==> src/rtl/button_debouncer_pkg.sv <==
// Shared definitions for the push-button front end: channel FSM states and
// default timing constants for a 100 MHz clock.
package button_debouncer_pkg;

  typedef enum logic [1:0] {
    IDLE         = 2'd0,
    PRESS_WAIT   = 2'd1,
    HELD         = 2'd2,
    RELEASE_WAIT = 2'd3
  } btn_state_e;

  localparam int unsigned DEF_DEBOUNCE_CYCLES = 32'd1000000;
  localparam int unsigned DEF_REPEAT_DELAY    = 32'd50000000;
  localparam int unsigned DEF_REPEAT_RATE     = 32'd10000000;
  localparam int unsigned DEF_CTR_W           = 32'd27;

endpackage

==> src/rtl/debounce_channel.sv <==
// One button channel: two-flop synchroniser, stability-counter FSM and
// auto-repeat timer producing a clean level plus press/release/repeat strobes.
module debounce_channel
  import button_debouncer_pkg::*;
#(
  parameter int unsigned DEBOUNCE_CYCLES = DEF_DEBOUNCE_CYCLES,
  parameter int unsigned REPEAT_EN       = 32'd1,
  parameter int unsigned REPEAT_DELAY    = DEF_REPEAT_DELAY,
  parameter int unsigned REPEAT_RATE     = DEF_REPEAT_RATE,
  parameter int unsigned CTR_W           = DEF_CTR_W
) (
  input  logic clk,
  input  logic rst,
  input  logic btn_raw,
  output logic btn_db,
  output logic btn_press,
  output logic btn_release,
  output logic btn_repeat
);

  localparam logic [CTR_W-1:0] ZERO     = {CTR_W{1'b0}};
  localparam logic [CTR_W-1:0] ONE      = {{(CTR_W-1){1'b0}}, 1'b1};
  localparam logic [CTR_W-1:0] DB_LIM   = CTR_W'(DEBOUNCE_CYCLES);
  localparam logic [CTR_W-1:0] RPT_DLY  = CTR_W'(REPEAT_DELAY);
  localparam logic [CTR_W-1:0] RPT_RATE = CTR_W'(REPEAT_RATE);

  logic [1:0]       sync_r;
  logic             sync_s;
  btn_state_e       state_r;
  logic [CTR_W-1:0] cnt_r;
  logic [CTR_W-1:0] rcnt_r;
  logic             rphase_r;
  logic [CTR_W-1:0] rcnt_next_s;
  logic [CTR_W-1:0] rtarget_s;

  function automatic logic [CTR_W-1:0] sat_inc(input logic [CTR_W-1:0] v,
                                               input logic [CTR_W-1:0] lim);
    if (v >= lim) begin
      sat_inc = lim;
    end else begin
      sat_inc = v + ONE;
    end
  endfunction

  // Two-flop synchroniser for the asynchronous pin level.
  always_ff @(posedge clk) begin
    if (rst) begin
      sync_r <= 2'b00;
    end else begin
      sync_r <= {sync_r[0], btn_raw};
    end
  end

  assign sync_s = sync_r[1];

  // Repeat target: first strobe after REPEAT_DELAY, later ones every REPEAT_RATE.
  always_comb begin
    rcnt_next_s = rcnt_r + ONE;
    if (rphase_r) begin
      rtarget_s = RPT_RATE;
    end else begin
      rtarget_s = RPT_DLY;
    end
  end

  // Channel FSM with registered level and strobe outputs.
  always_ff @(posedge clk) begin
    if (rst) begin
      state_r     <= IDLE;
      cnt_r       <= ZERO;
      rcnt_r      <= ZERO;
      rphase_r    <= 1'b0;
      btn_db      <= 1'b0;
      btn_press   <= 1'b0;
      btn_release <= 1'b0;
      btn_repeat  <= 1'b0;
    end else begin
      btn_press   <= 1'b0;
      btn_release <= 1'b0;
      btn_repeat  <= 1'b0;
      case (state_r)
        IDLE: begin
          if (sync_s) begin
            state_r <= PRESS_WAIT;
            cnt_r   <= ONE;
          end else begin
            cnt_r   <= ZERO;
          end
        end
        PRESS_WAIT: begin
          if (!sync_s) begin
            state_r <= IDLE;
            cnt_r   <= ZERO;
          end else if (cnt_r >= DB_LIM) begin
            state_r   <= HELD;
            btn_db    <= 1'b1;
            btn_press <= 1'b1;
            cnt_r     <= ZERO;
            rcnt_r    <= ZERO;
            rphase_r  <= 1'b0;
          end else begin
            cnt_r <= sat_inc(cnt_r, DB_LIM);
          end
        end
        HELD: begin
          if (!sync_s) begin
            state_r <= RELEASE_WAIT;
            cnt_r   <= ONE;
          end else if (REPEAT_EN != 32'd0) begin
            // Reload to zero on each strobe so the cadence never drifts.
            if (rcnt_next_s >= rtarget_s) begin
              btn_repeat <= 1'b1;
              rcnt_r     <= ZERO;
              rphase_r   <= 1'b1;
            end else begin
              rcnt_r <= rcnt_next_s;
            end
          end else begin
            rcnt_r <= ZERO;
          end
        end
        RELEASE_WAIT: begin
          if (sync_s) begin
            state_r <= HELD;
            cnt_r   <= ZERO;
          end else if (cnt_r >= DB_LIM) begin
            state_r     <= IDLE;
            btn_db      <= 1'b0;
            btn_release <= 1'b1;
            cnt_r       <= ZERO;
          end else begin
            cnt_r <= sat_inc(cnt_r, DB_LIM);
          end
        end
        default: begin
          state_r  <= IDLE;
          cnt_r    <= ZERO;
          rcnt_r   <= ZERO;
          rphase_r <= 1'b0;
          btn_db   <= 1'b0;
        end
      endcase
    end
  end

endmodule

==> src/rtl/button_debouncer.sv <==
// Board push-button front end: N_BTN independent debounce channels plus an
// OR of all press strobes.
module button_debouncer
  import button_debouncer_pkg::*;
#(
  parameter int unsigned N_BTN           = 32'd5,
  parameter int unsigned DEBOUNCE_CYCLES = DEF_DEBOUNCE_CYCLES,
  parameter int unsigned REPEAT_EN       = 32'd1,
  parameter int unsigned REPEAT_DELAY    = DEF_REPEAT_DELAY,
  parameter int unsigned REPEAT_RATE     = DEF_REPEAT_RATE,
  parameter int unsigned CTR_W           = DEF_CTR_W
) (
  input  logic             clk,
  input  logic             rst,
  input  logic [N_BTN-1:0] btn_raw,
  output logic [N_BTN-1:0] btn_db,
  output logic [N_BTN-1:0] btn_press,
  output logic [N_BTN-1:0] btn_release,
  output logic [N_BTN-1:0] btn_repeat,
  output logic             any_press
);

  for (genvar i = 0; i < int'(N_BTN); i++) begin : g_ch
    debounce_channel #(
      .DEBOUNCE_CYCLES(DEBOUNCE_CYCLES),
      .REPEAT_EN      (REPEAT_EN),
      .REPEAT_DELAY   (REPEAT_DELAY),
      .REPEAT_RATE    (REPEAT_RATE),
      .CTR_W          (CTR_W)
    ) u_ch (
      .clk        (clk),
      .rst        (rst),
      .btn_raw    (btn_raw[i]),
      .btn_db     (btn_db[i]),
      .btn_press  (btn_press[i]),
      .btn_release(btn_release[i]),
      .btn_repeat (btn_repeat[i])
    );
  end

  // Press strobes are registered, so this OR has no path from the pins.
  assign any_press = |btn_press;

endmodule

==> config.mk <==
export PLATFORM = ihp-sg13g2
export DESIGN_NAME = button_debouncer
export DESIGN_NICKNAME = d
export VERILOG_FILES = /design/src/rtl/button_debouncer_pkg.sv /design/src/rtl/debounce_channel.sv /design/src/rtl/button_debouncer.sv
export SDC_FILE = /design/constraint.sdc
export NUM_CORES = 1
export LEC_CHECK = 0
export ABC_CLOCK_PERIOD_IN_PS = 1560
export BUFFER_PORTS_ARGS = -buffer_cell sg13g2_buf_2
export CAP_MARGIN = 0
export CORE_MARGIN = 30
export CORE_UTILIZATION = 45
export CTS_BUF_LIST = sg13g2_buf_4 sg13g2_buf_8
export DETAILED_ROUTE_END_ITERATION = 7
export GPL_TIMING_DRIVEN = 0
export PLACE_DENSITY = 0.68
export SETUP_SLACK_MARGIN = 0.02
export SLEW_MARGIN = 0
export SYNTH_ARGS = -nofsm -noshare
export SYNTH_HDL_FRONTEND = slang
export SYNTH_SLANG_ARGS = --single-unit
==> constraint.sdc <==
create_clock -name clk -period 1.56 [get_ports clk]
set_input_delay 0.312 -clock clk [delete_from_list [all_inputs] [get_ports clk]]
set_output_delay 0.312 -clock clk [all_outputs]
set_load 0.02 [all_outputs]
### Yosys cells after proc, flatten, opt, wreduce, memory -nomap -nowiden

Index checks and enable logic that the tools add are counted.

| cells by class | value |
|---|---|
| add/subtract/negate cells | 10 |
| equal/unequal tests | 65 |
| magnitude comparators | 10 |
| bitwise logic cells | 20 |
| reduce and logical (&&, ||, !) cells | 51 |
| mux-type cells | 150 |

Operators with widths:

| cell | count |
|---|---|
| two-way mux 27 bit | 40 |
| one-hot mux 27 bit (4 select lines) | 5 |
| adder 27 x 1 -> 27 bit, second input constant | 10 |
| one-hot mux 27 bit (2 select lines) | 5 |
| greater-or-equal comparator 27 x 20 -> 1 bit, second input constant | 5 |
| greater-or-equal comparator 27 x 26 -> 1 bit | 5 |
| two-way mux 26 bit | 5 |
| two-way mux 2 bit | 30 |
| inequality test 2 x 1 -> 1 bit, second input constant | 30 |
| two-way mux 1 bit | 50 |
| AND reduction 5 bit | 10 |
| OR reduction 3 bit | 15 |
| one-hot mux 2 bit (4 select lines) | 5 |
| AND reduction 4 bit | 10 |
| == test 2 bit, second input constant | 10 |
| inequality test 2 bit, second input constant | 10 |
| NOT 1 bit | 20 |
| one-hot mux 1 bit (2 select lines) | 10 |
| nonzero test 2 bit | 10 |
| inequality test 3 x 1 -> 1 bit, second input constant | 5 |
| inequality test 3 bit, second input constant | 5 |
| == test 2 x 1 -> 1 bit, second input constant | 5 |
| zero test 2 bit | 5 |
| OR reduction 5 bit | 1 |

| storage, ports and cells | value |
|---|---|
| register bits | 315 |
| word-level logic and storage cells | 351 |
| output and inout port bits | 21 |
| input port bits | 7 |

### Longest topological paths before layout

Gate-level depths: netlist (run 1).

| depth | value |
|---|---|
| word-level depth | 5 |
| gate-level depth with buffers | 14 |
| mapped depth without buffers | 8 |

### By module

Synthesis (run 1) repeated with hierarchy kept, for this count alone.

| unflattened totals | value |
|---|---|
| cells, all modules | 1,879 |
| area, all modules | 29,681.2 µm² |

By module, submodules not included:

| module | instances | cells an instance | area an instance (µm²) |
|---|---|---|---|
| debounce_channel at g_ch[0].u_ch ... | 4 | 369 | 5,864.0 |
| debounce_channel at g_ch[4].u_ch | 1 | 401 | 6,188.8 |
| button_debouncer | 1 | 2 | 36.3 |

### Least setup slack after synthesis (run 1)

Ideal clock, no wire load.

| timing | value |
|---|---|
| kind | reg2reg |
| start point | register g_ch[3].u_ch.state_r[0] |
| end point | register g_ch[3].u_ch.cnt_r[18] |
| arrival | 1,531 ps |
| cell stages (with the launch flop) | 14 |
| data required time | 1,438 ps |
| buffers on the path | 5 |
| setup slack | -93 ps |
| setup time | 122 ps |
| period minus slack after synthesis | 1,653 ps |
| cell sequence | dfrbpq_1 buf_8 nand3b_1 buf_2 and4_1 buf_2 and4_1 buf_2 nand3_1 buf_2 nor4_2 nand3_1 xor2_1 nor2_1 |

| between the ends | value |
|---|---|
| longest elaborated chain between the ends | 2 |
| elaborated cells on any way between the ends | 6 |
| those cells by class | eq/ne: 4; mux: 1; reduce/logical: 1 |

RTL lines:

| item | RTL line | source |
|---|---|---|
| start, declared | debounce_channel.sv:29 | `btn_state_e state_r;` |
| start signal, assigned | debounce_channel.sv:69 | `state_r <= IDLE;` |
| start signal, assigned | debounce_channel.sv:84 | `state_r <= PRESS_WAIT;` |
| start signal, assigned | debounce_channel.sv:92 | `state_r <= IDLE;` |
| == test 2 bit (tied with other cells) | debounce_channel.sv:81 | `case (state_r)` |
| one-hot mux 27 bit (4 select lines) or inequality test 2 bit (tied branches) | n/a |  |
| end signal, assigned | debounce_channel.sv:102 | `cnt_r <= sat_inc(cnt_r, DB_LIM);` |
| end signal, assigned | debounce_channel.sv:132 | `cnt_r <= sat_inc(cnt_r, DB_LIM);` |
| end, declared | debounce_channel.sv:30 | `logic [CTR_W-1:0] cnt_r;` |

Several ways; a longest one is shown, not always the timed one.
A chain may end at the register's enable or synchronous reset.

### Final worst setup path (run 1)

| timing | value |
|---|---|
| start point | register g_ch[3].u_ch.rcnt_r[19] |
| end point | register g_ch[3].u_ch.rcnt_r[13] |

| between the ends | value |
|---|---|
| longest elaborated chain between the ends | 5 |

RTL lines:

| item | RTL line | source |
|---|---|---|
| start, declared | debounce_channel.sv:31 | `logic [CTR_W-1:0] rcnt_r;` |
| start signal, assigned | debounce_channel.sv:116 | `rcnt_r <= rcnt_next_s;` |
| adder 27 x 1 -> 27 bit | debounce_channel.sv:58 | `rcnt_next_s = rcnt_r + ONE;` |
| greater-or-equal comparator 27 x 26 -> 1 bit | debounce_channel.sv:111 | `if (rcnt_next_s >= rtarget_s) begin` |
| two-way mux 27 bit | debounce_channel.sv:111 |  |
| two-way mux 27 bit | debounce_channel.sv:106 | `if (!sync_s) begin` |
| one-hot mux 27 bit (2 select lines) | debounce_channel.sv:81 |  |

No other way between the ends. The select of a mux whose other input is x is not followed.

==> results.sh, run 1 <==
export IMPL_die_area_sq_um=102300
export IMPL_instances_no_fill=2690
export IMPL_path_max_fanout=8
export IMPL_final_area_sq_um=39280
export IMPL_crit_path_end_kind="register"
export IMPL_rsz0062_at_grt="yes"
export IMPL_grt_max_degree=9
export IMPL_fin_crit_sh=1.188
export IMPL_critical_path_max_stage_delay_ns=0.21
export IMPL_port_buffers=26
export IMPL_max_freq_ghz=0.5394
export IMPL_dr_pass1_iters=4
export IMPL_cp_slowest_cell="a221oi_1"
export IMPL_period_needed_ns=1.854
export IMPL_cts_path_max_buffers=3
export IMPL_ys_warn_count=1
export IMPL_yosys_register_bits=275
export IMPL_fin_ws_ns=-0.2937
export IMPL_num_vias=15420
export IMPL_hpwlAfterDp_um=40260
export IMPL_path_delay_family="simple AND/OR/NAND/NOR gates"
export IMPL_ioPinCount=28
export IMPL_ctsHoldBuffers=0
export IMPL_clock_skew_ns=0.008039
export IMPL_final_hold_violation_count=0
export IMPL_ir_drop_uv=10700
export IMPL_drtAntennaViolNets=0
export IMPL_required_ns=1.73
export IMPL_gp_congestion=0.4713
export IMPL_clk_latency_ns=0.29
export IMPL_synthFlopType="dfrbpq_1"
export IMPL_hold_path_class="in -> reg"
export IMPL_slew_viol_final=0
export IMPL_slew_headroom=0.8773
export IMPL_cp_cell_sequence="buf_8, nand3_1, nor3_2, and4_1, a221oi_1, a221oi_1, o21ai_1, buf_2, buf_8, buf_16, buf_16, buf_16, nor3_2, a21o_1"
export IMPL_final_util=0.5896
export IMPL_dp_cells=2418
export IMPL_syn_cell_area_sq_um=30380
export IMPL_fin_tns_setup_ns=-22.04
export IMPL_cts_root_buffer="buf_8"
export IMPL_chipWidth_um=319.8
export IMPL_critical_path_buf_inv_count=6
export IMPL_dpl_worst_slack_ns=-1.216
export IMPL_drive_above_1_share=0.2190
export IMPL_coreArea_sq_um=66620
export IMPL_finalPower_mw=14.15
export IMPL_routedWlPerCell_um=22.61
export IMPL_diodes=0
export IMPL_hold_path_startpoint="btn_raw[1]"
export IMPL_placed_area_sq_um=33480
export IMPL_hold_slack_ns=0.1729
export IMPL_syn2layout_area_growth_pct=29.31
export IMPL_grt_pass1_wl_um=94810
export IMPL_postSynthCellCount=2047
export IMPL_cp_start_kind="register"
export IMPL_r2r_start="g_ch[3].u_ch.rcnt_r[19]$_SDFFE_PP0P_"
export IMPL_route_detailed_drc=0
export IMPL_cts_sinks=275
export IMPL_grt_pass1_vias=15020
export IMPL_worst_pin_slew_ns=0.3078
export IMPL_yosysSeqAreaShare=0.4435
export IMPL_cts_buffers=44
export IMPL_rows=68
export IMPL_grt_overflow_total=0
export IMPL_cts_clk_slew_worst_paths_ns=0.03
export IMPL_violations="setup timing"
export IMPL_worstSetupStartpoint="g_ch[3].u_ch.rcnt_r[19]$_SDFFE_PP0P_"
export IMPL_cts_tree="built"
export IMPL_cp_common_cell="buf_16"
export IMPL_yosys_cell_types_count=39
export IMPL_leakage_nw=1977
export IMPL_drv_fanout=0
export IMPL_crit_type="reg -> reg"
export IMPL_fill_cells=3482
export IMPL_htreeDepth=3
export IMPL_fin_nets=2691
export IMPL_viasPerCell=5.733
export IMPL_p_per_area_nw_per_um2=360.2
export IMPL_avgSynthCellArea_sq_um=14.84
export IMPL_drt_iter0_markers=909
export IMPL_status="complete, but fails checks"
export IMPL_grtUsageTotal=0.07391
export IMPL_taps=0
export IMPL_routed_wl_um=60830
export IMPL_die_y_um=319.8
export IMPL_maxCapViolations=0
export IMPL_initial_core_util=0.4560
export IMPL_antenna_found_initial=0
export IMPL_setup_viol=123
export IMPL_critPathArrivalTime_ns=2.02
[cell families (layout without fill, tap and decap cells)]
group	Yosys count	count (layout)	synth area share
AND/OR/NAND/NOR	908	908	0.2716
AO/OA/AOI/OAI	346	346	0.1127
buffers and inverters	393	762	0.1120
XOR/XNOR	118	118	0.05638
multiplexers	6	6	0.003583
other	1	275	0.0002389
flip-flops	275	275	0.4435
[routing by layer]
metal	wire, um	vias up	track usage
Metal5	77	-	0
Metal4	3164	8	0.003147
Metal3	23930	532	0.1075
Metal2	33650	6844	0.1942
Metal1	-	8038	-
[power breakdown]
part           total [mW]  internal [mW]  switching [mW]
clock network        4.23           2.36            1.86
registers            9.59           9.58          0.0132
logic               0.334          0.100           0.233
total                14.2           12.0            2.11
[flip-flops by register name (all words and copies together), names as in the netlist]
signal                 count
g_ch.u_ch.btn_repeat       5
g_ch.u_ch.state_r         10
g_ch.u_ch.rphase_r         5
g_ch.u_ch.sync_r          10
g_ch.u_ch.btn_db           5
g_ch.u_ch.btn_release      5
g_ch.u_ch.cnt_r          100
g_ch.u_ch.rcnt_r         130
g_ch.u_ch.btn_press        5
[path summary, 6_finish.rpt]
path                                                             end  slack [ns]  depth (start not counted)
worst max-delay path            g_ch[3].u_ch.rcnt_r[13]$_SDFFE_PP0P_       -0.29                         14
worst min-delay path               g_ch[1].u_ch.sync_r[0]$_SDFF_PP0_        0.17                          2
worst max register to register  g_ch[3].u_ch.rcnt_r[13]$_SDFFE_PP0P_       -0.29                         14
worst min register to register     g_ch[4].u_ch.sync_r[1]$_SDFF_PP0_        0.26                          1
[placed cells by master (no fill, tap or decap), drive strengths merged, types with 18 or more instances in the layout]
cell / n
a21o: 35
a21oi: 110
a221oi: 18
a22oi: 27
and2: 52
and3: 35
and4: 28
buf: 689
dfrbpq: 275
inv: 73
nand2: 201
nand2b: 18
nand3: 90
nand3b: 24
nand4: 55
nor2: 200
nor2b: 29
nor3: 100
nor4: 43
o21ai: 156
tiehi: 275
xnor2: 48
xor2: 70
[cell type report]
cell class / count / area (sq um) / area share
Sequential cell: 275 / 13590 / 0.3459
Inverter: 71 / 404.6 / 0.01030
Clock buffer: 50 / 1179 / 0.03002
Tie cell: 275 / 1996 / 0.05081
Multi-Input combinational cell: 1378 / 14350 / 0.3653
Buffer: 235 / 3041 / 0.07741
Timing Repair Buffer: 404 / 4714 / 0.1200
Clock inverter: 2 / 10.89 / 0.0002771
[synth_stat cells (3+ instances only)]
cell / instances / area share
buf_8: 15 / 0.012
a21oi_1: 108 / 0.032
nor3_1: 95 / 0.028
nand3_1: 90 / 0.027
inv_1: 70 / 0.013
nor2b_1: 29 / 0.0087
a21o_1: 35 / 0.015
nand2_1: 199 / 0.048
and3_1: 14 / 0.0059
xnor2_1: 48 / 0.023
a22oi_1: 27 / 0.0096
and2_1: 52 / 0.016
xor2_1: 70 / 0.033
a221oi_1: 18 / 0.0086
buf_1: 178 / 0.043
nor2_1: 189 / 0.045
dfrbpq_1: 275 / 0.44
nor4_1: 40 / 0.014
nor4_2: 3 / 0.0022
and4_1: 28 / 0.013
or4_1: 6 / 0.0029
or2_1: 15 / 0.0045
nand2b_1: 17 / 0.0051
or3_1: 12 / 0.0050
nand4_1: 55 / 0.020
nand3b_1: 24 / 0.010
nor2_2: 11 / 0.0039
buf_4: 30 / 0.014
nor3_2: 5 / 0.0027
mux2_1: 6 / 0.0036
o21ai_1: 156 / 0.047
buf_2: 98 / 0.029
and3_2: 21 / 0.0088
[repair_timing]
| item | CTS | global route |
|---|---|---|
| endpoints found under the setup margin | 266 | 221 |
| setup buffers | 214 | 133 |
| resized for setup | 313 | 203 |
| pin swaps | 180 | 163 |
Note: power is estimated with default switching activity, not from simulation.
==> inputs of run 2 (changes only) <==
- TNS_END_PERCENT: unset -> 30
==> run 2 against run 1 <==
The flow still finishes with violations (setup timing). Power shrank 0.19%. Non-clock buffer count shrank 87. Sequential cell count is the same. Combinational power shrank 2%. Critical path depth grew 2. Worst hold slack gained 0.0044 ns. First-iteration DRC count shrank 7.9%.
==> results.sh, run 2 (synthesis gave the netlist of run 1 again) <==
export IMPL_route_detailed_drc=0
export IMPL_leakage_nw=2023
export IMPL_syn2layout_area_growth_pct=24.19
export IMPL_clock_skew_ns=0.01226
export IMPL_final_area_sq_um=37730
export IMPL_clk_latency_ns=0.29
export IMPL_htreeDepth=3
export IMPL_critical_path_max_stage_delay_ns=0.19
export IMPL_required_ns=1.73
export IMPL_grt_pass1_vias=14730
export IMPL_drtAntennaViolNets=0
export IMPL_layout_common_cells="tiehi (275), buf_1 (274), dfrbpq_1 (241), nand2_1 (189), nor2_1 (163)"
export IMPL_viasPerCell=5.728
export IMPL_seq_area_sq_um=13530
export IMPL_multiInputGateArea_sq_um=14140
export IMPL_chipWidth_um=319.8
export IMPL_internal_power_mw=12.03
export IMPL_cts_path_max_buffers=3
export IMPL_coreArea_sq_um=66620
export IMPL_setup_viol=149
export IMPL_r2r_slack_ns=-0.27
export IMPL_gp_congestion=0.4705
export IMPL_grt_pass1_wl_um=92250
export IMPL_die_area_sq_um=102300
export IMPL_power_frac_seq=0.679
export IMPL_grt_max_degree=9
export IMPL_cp_cell_sequence="buf_8, and4_1, buf_8, and4_1, nand4_1, buf_2, nand2_2, a221oi_1, o21ai_1, buf_2, buf_8, buf_16, buf_16, buf_16, nor2b_1, mux2_1"
export IMPL_slew_viol_final=0
export IMPL_maxCapViolations=0
export IMPL_cts_tree="built"
export IMPL_worst_pin_slew_ns=0.3065
export IMPL_hold_path_class="in -> reg"
export IMPL_crit_type="reg -> reg"
export IMPL_rsz0062_at_grt="yes"
export IMPL_cp_start_kind="register"
export IMPL_critical_path_buf_inv_count=8
export IMPL_cts_root_buffer="buf_8"
export IMPL_cp_slowest_cell="dfrbpq_2"
export IMPL_r2r_start="g_ch[3].u_ch.rcnt_r[12]$_SDFFE_PP0P_"
export IMPL_rr_endpoint="g_ch[3].u_ch.rcnt_r[8]$_SDFFE_PP0P_"
export IMPL_instances_no_fill=2603
export IMPL_taps=0
export IMPL_drv_fanout=0
export IMPL_fill_cells=3640
export IMPL_reg_top3="g_ch.u_ch.rcnt_r (130), g_ch.u_ch.cnt_r (100)"
export IMPL_max_freq_ghz=0.5459
export IMPL_final_hold_violation_count=0
export IMPL_ff2ff_path_depth=16
export IMPL_grtUsageTotal=0.07200
export IMPL_switchingPower_mw=2.088
export IMPL_fin_nets=2604
export IMPL_hold_slack_ns=0.1773
export IMPL_path_delay_family="buffers and inverters"
export IMPL_antenna_found_initial=1
export IMPL_dr_pass1_iters=5
export IMPL_routedWlPerCell_um=21.99
export IMPL_path_max_fanout=8
export IMPL_worstSetupStartpoint="g_ch[3].u_ch.rcnt_r[12]$_SDFFE_PP0P_"
export IMPL_num_vias=14910
export IMPL_regMostFlops="g_ch.u_ch.rcnt_r"
export IMPL_cts_sinks=275
export IMPL_p_per_area_nw_per_um2=374.4
export IMPL_routed_wl_um=57230
export IMPL_finalPower_mw=14.12
export IMPL_dp_cells=2418
export IMPL_slew_headroom=0.8778
export IMPL_period_needed_ns=1.832
export IMPL_violations="setup timing"
export IMPL_p_sw_frac=0.1478
export IMPL_grt_overflow_total=0
export IMPL_status="complete, but fails checks"
export IMPL_cts_buffers=44
export IMPL_ioPinCount=28
export IMPL_largest_reg_flops=130
export IMPL_power_share_clock=0.298
export IMPL_cts_clk_slew_worst_paths_ns=0.03
export IMPL_fin_ws_ns=-0.2718
export IMPL_p_comb_frac=0.023
export IMPL_crit_path_end_kind="register"
export IMPL_placed_area_sq_um=33290
export IMPL_critPathCapture="g_ch[3].u_ch.rcnt_r[8]$_SDFFE_PP0P_"
export IMPL_die_y_um=319.8
export IMPL_drt_iter0_markers=837
export IMPL_fin_crit_sh=1.174
export IMPL_initial_core_util=0.4560
export IMPL_diodes=0
export IMPL_hpwlAfterDp_um=39900
export IMPL_ir_drop_uv=11840
export IMPL_rows=68
export IMPL_port_buffers=26
export IMPL_cp_depth=16
export IMPL_final_common_cell="tiehi"
export IMPL_critPathArrivalTime_ns=2.00
export IMPL_drive_above_1_share=0.1978
==> run 2: power by group through the flow <==
| stage | clock network, mW | registers, mW | logic, mW |
|---|---|---|---|
| floorplan | 0 | 9.68 | 0.193 |
| CTS | 4.29 | 9.58 | 0.311 |
| detailed placement | 0 | 9.68 | 0.287 |
| global placement | 0 | 9.68 | 0.267 |
| global route | 4.56 | 9.58 | 0.368 |
| finish | 4.21 | 9.59 | 0.326 |
==> run 2: layout make-up <==
cell class / instances / area share
multi-input combinational: 1378 / 0.3747
tie: 275 / 0.05290
buffer: 286 / 0.08949
sequential: 275 / 0.3587
clock inverter: 2 / 0.0002885
clock buffer: 50 / 0.03126
inverter: 71 / 0.01048
timing repair buffer: 266 / 0.08223
==> run 2: repair_timing <==
action / CTS / global route
resized for setup: 282 / 130
setup buffers: 126 / 57
pin swaps: 164 / 103
hold buffers: 0 / 0
endpoints found under the setup margin: 246 / 200
==> run 2: worst reg2reg max path, delay by kind of cell (launching register included) <==
kind                   cells  stage delay, ns
AOI/OAI and AO/OA          2            0.17
buffers and inverters      8            0.71
DFF                        1            0.19
muxes                      1            0.11
and+or+nand+nor            5            0.55
==> run 2: metal layers <==
| layer | track usage | wire length [um] |
|---|---|---|
| Metal2 | 0.1869 | 31770 |
| Metal3 | 0.1081 | 23220 |
| Metal4 | 0.001160 | 2239 |
| Metal5 | 0 | 2 |
==> run 2: how the worst min path moves through the flow <==
stage / startpoint / end / depth (start not counted)
final: btn_raw[4] / g_ch[4].u_ch.sync_r[0]$_SDFF_PP0_ / 2
after global routing: btn_raw[2] / g_ch[2].u_ch.sync_r[0]$_SDFF_PP0_ / 2
after CTS: btn_raw[0] / g_ch[0].u_ch.sync_r[0]$_SDFF_PP0_ / 2
after detailed placement: g_ch[4].u_ch.sync_r[0]$_SDFF_PP0_ / g_ch[4].u_ch.sync_r[1]$_SDFF_PP0_ / 1
after global placement: g_ch[4].u_ch.sync_r[0]$_SDFF_PP0_ / g_ch[4].u_ch.sync_r[1]$_SDFF_PP0_ / 1
after floorplan: g_ch[0].u_ch.sync_r[0]$_SDFF_PP0_ / g_ch[0].u_ch.sync_r[1]$_SDFF_PP0_ / 1
==> run 2: metrics by stage <==
step | utilization | TNS, ns | setup slack [ns]
global route | 0.5663 | -38.23 | -0.3707
floorplan | - | -1.284 | -0.05176
global placement | 0.4919 | -77.07 | -0.8242
finish | 0.5663 | -19.66 | -0.2718
detailed placement | 0.4996 | -118.40 | -1.105
CTS | 0.5530 | -19.38 | -0.2817
==> inputs of run 3 (changes only) <==
- ABC_CLOCK_PERIOD_IN_PS: 1560 -> 2290
- GPL_ROUTABILITY_DRIVEN: unset -> 0
- PLACE_DENSITY: 0.68 -> 0.65
- clock period: 1.56 -> 2.29 ns (I/O delays scaled with it)
==> run 3 against run 2 <==
The flow now finishes without violations. Critical path depth fell by 2. Clock-buffer cell count unchanged. Setup slack better by 0.41 ns. Fmax decreased by 15%. Highest routed layer unchanged. Combinational power is 39% lower. Register-to-register slack improved by 0.41 ns. Worst hold slack gained 0.082 ns. Critical endpoint is now g_ch[1].u_ch.rcnt_r[15]$_SDFFE_PP0P_. Largest power group unchanged. Sequential power shrank 32%. Final cell count is 5.1% lower. Wire length down 6.7%. Via count decreased by 5.6%.
==> results.sh, run 3 (synthesis gave the netlist of run 1 again) <==
export IMPL_placed_area_sq_um=33120
export IMPL_grt_max_degree=9
export IMPL_die_area_sq_um=102300
export IMPL_fin_nets=2472
export IMPL_leakage_nw=2137
export IMPL_grt_pass1_wl_um=86830
export IMPL_routedWlPerCell_um=21.60
export IMPL_max_freq_ghz=0.4652
export IMPL_required_ns=2.46
export IMPL_period_needed_ns=2.150
export IMPL_reg_top3="g_ch.u_ch.rcnt_r (130), g_ch.u_ch.cnt_r (100)"
export IMPL_layout_common_cells="dfrbpq_1 (275), tiehi (275), buf_1 (241), nand2_1 (199), nor2_1 (189)"
export IMPL_drtAntennaViolNets=0
export IMPL_slew_viol_final=0
export IMPL_cts_buffers=44
export IMPL_final_area_sq_um=34360
export IMPL_internal_power_mw=8.180
export IMPL_ir_drop_uv=10420
export IMPL_cts_clk_slew_worst_paths_ns=0.03
export IMPL_fin_tns_setup_ns=0
export IMPL_p_sw_frac=0.1473
export IMPL_diodes=0
export IMPL_hold_path_class="reg -> reg"
export IMPL_metal2_length_um=29070
export IMPL_slew_headroom=0.8558
export IMPL_grt_overflow_total=0
export IMPL_clk_latency_ns=0.29
export IMPL_fin_ws_ns=0.1402
export IMPL_fill_cells=3941
export IMPL_cts_path_max_buffers=3
export IMPL_worst_pin_slew_ns=0.3615
export IMPL_route_metal4_wl_um=1536
export IMPL_antenna_found_initial=0
export IMPL_p_per_area_nw_per_um2=279.3
export IMPL_coreArea_sq_um=66620
export IMPL_drv_fanout=0
export IMPL_regMostFlops="g_ch.u_ch.rcnt_r"
export IMPL_drt_iter0_markers=657
export IMPL_cts_root_buffer="buf_8"
export IMPL_metal3_length_um=22730
export IMPL_finalPower_mw=9.596
export IMPL_dpl_worst_slack_ns=-0.5030
export IMPL_path_max_fanout=8
export IMPL_maxCapViolations=0
export IMPL_taps=0
export IMPL_dr_pass1_iters=5
export IMPL_power_frac_seq=0.680
export IMPL_hpwlAfterDp_um=40200
export IMPL_critPathArrivalTime_ns=2.32
export IMPL_crit_type="reg -> reg"
export IMPL_fin_crit_sh=0.9388
export IMPL_p_comb_frac=0.021
export IMPL_cts_tree="built"
export IMPL_instances_no_fill=2471
export IMPL_port_buffers=26
export IMPL_final_hold_violation_count=0
export IMPL_die_y_um=319.8
export IMPL_grtUsageTotal=0.06770
export IMPL_drive_above_1_share=0.1129
export IMPL_initial_core_util=0.4560
export IMPL_ioPinCount=28
export IMPL_switchingPower_mw=1.414
export IMPL_rsz0062_at_grt="no"
export IMPL_power_share_clock=0.299
export IMPL_viasPerCell=5.695
export IMPL_htreeDepth=3
export IMPL_largest_reg_flops=130
export IMPL_crit_path_end_kind="register"
export IMPL_grt_pass1_vias=14020
export IMPL_setup_viol=0
export IMPL_syn2layout_area_growth_pct=13.10
export IMPL_clock_skew_ns=0.01386
export IMPL_num_vias=14070
export IMPL_cp_start_kind="register"
export IMPL_rows=68
export IMPL_route_detailed_drc=0
export IMPL_status="completed"
export IMPL_cts_sinks=275
export IMPL_routed_wl_um=53370
export IMPL_dp_cells=2418
export IMPL_chipWidth_um=319.8
==> run 3: cell types whose count changed in the layout (fill, tap and decap cells not counted), moves of 15 or more <==
cell and delta:
a21oi_1 +15, a21oi_2 -15, buf_1 -33, buf_16 -16, buf_8 -65, dfrbpq_1 +34
dfrbpq_2 -34, nor2_1 +26, nor2_2 -26, nor3_1 +27, nor3_2 -27, nor4_1 +17
nor4_2 -17
==> run 3: stage by stage <==
stage	util	hold WS (ns)
floorplan	-	0.2464
global placement	0.4894	0.2484
detailed placement	0.4971	0.2511
CTS	0.5150	0.2602
global route	0.5157	0.2670
finish	0.5157	0.2597
==> run 3: power by group through the flow <==
stage	sequential [mW]	clock [mW]	combinational [mW]
2_1_floorplan	6.59	0	0.131
3_3_place_gp	6.59	0	0.183
3_5_place_dp	6.60	0	0.196
4_1_cts	6.52	2.95	0.197
5_1_grt	6.52	3.12	0.232
6_report	6.53	2.87	0.200
==> run 3: worst max-delay path, stage by stage (launching register included) <==
cell and delay, ns:
dfrbpq_1 0.17, buf_2 0.07, buf_1 0.15, and4_1 0.21, nand4_1 0.12, buf_2 0.14, nor3_2 0.17, o21ai_1 0.09
a21o_1 0.14, nor2_1 0.09, buf_2 0.14, buf_4 0.11, buf_1 0.22, o21ai_1 0.11, a21o_1 0.11
==> run 3: final cells by class <==
class / instances / area [sq um] / area share
multi-input combinational: 1378 / 13520 / 0.3935
sequential: 275 / 13470 / 0.3921
buffer: 322 / 3016 / 0.08776
tie: 275 / 1996 / 0.05809
clock buffer: 50 / 1179 / 0.03432
timing repair buffer: 98 / 774.7 / 0.02255
inverter: 71 / 390.1 / 0.01135
clock inverter: 2 / 10.89 / 0.0003168
==> run 3: path summary, 6_finish.rpt <==
kind                                                      startpoint                              endpoint  slack (ns)  cells past startpoint
worst min register to register     g_ch[4].u_ch.sync_r[0]$_SDFF_PP0_     g_ch[4].u_ch.sync_r[1]$_SDFF_PP0_        0.26                      1
worst max-delay path            g_ch[1].u_ch.rcnt_r[10]$_SDFFE_PP0P_  g_ch[1].u_ch.rcnt_r[15]$_SDFFE_PP0P_        0.14                     14
worst max register to register  g_ch[1].u_ch.rcnt_r[10]$_SDFFE_PP0P_  g_ch[1].u_ch.rcnt_r[15]$_SDFFE_PP0P_        0.14                     14
worst min-delay path               g_ch[4].u_ch.sync_r[0]$_SDFF_PP0_     g_ch[4].u_ch.sync_r[1]$_SDFF_PP0_        0.26                      1
==> run 3: what timing repair did <==
action                                  in CTS  in global routing
hold buffers                                 0                  0
endpoints found under the hold margin        0                  0
setup buffers                                0                  1
endpoints found under the setup margin       8                 32
pin swaps                                    0                  2
gates resized for setup                      2                 11
==> run 3: per-layer routing <==
metal,part of all wire,GRT usage,vias to the layer above
Metal5,0.00077,0,-
Metal4,0.029,0.0008697,5
Metal3,0.43,0.1052,284
Metal2,0.54,0.1715,6192
Metal1,-,-,7591
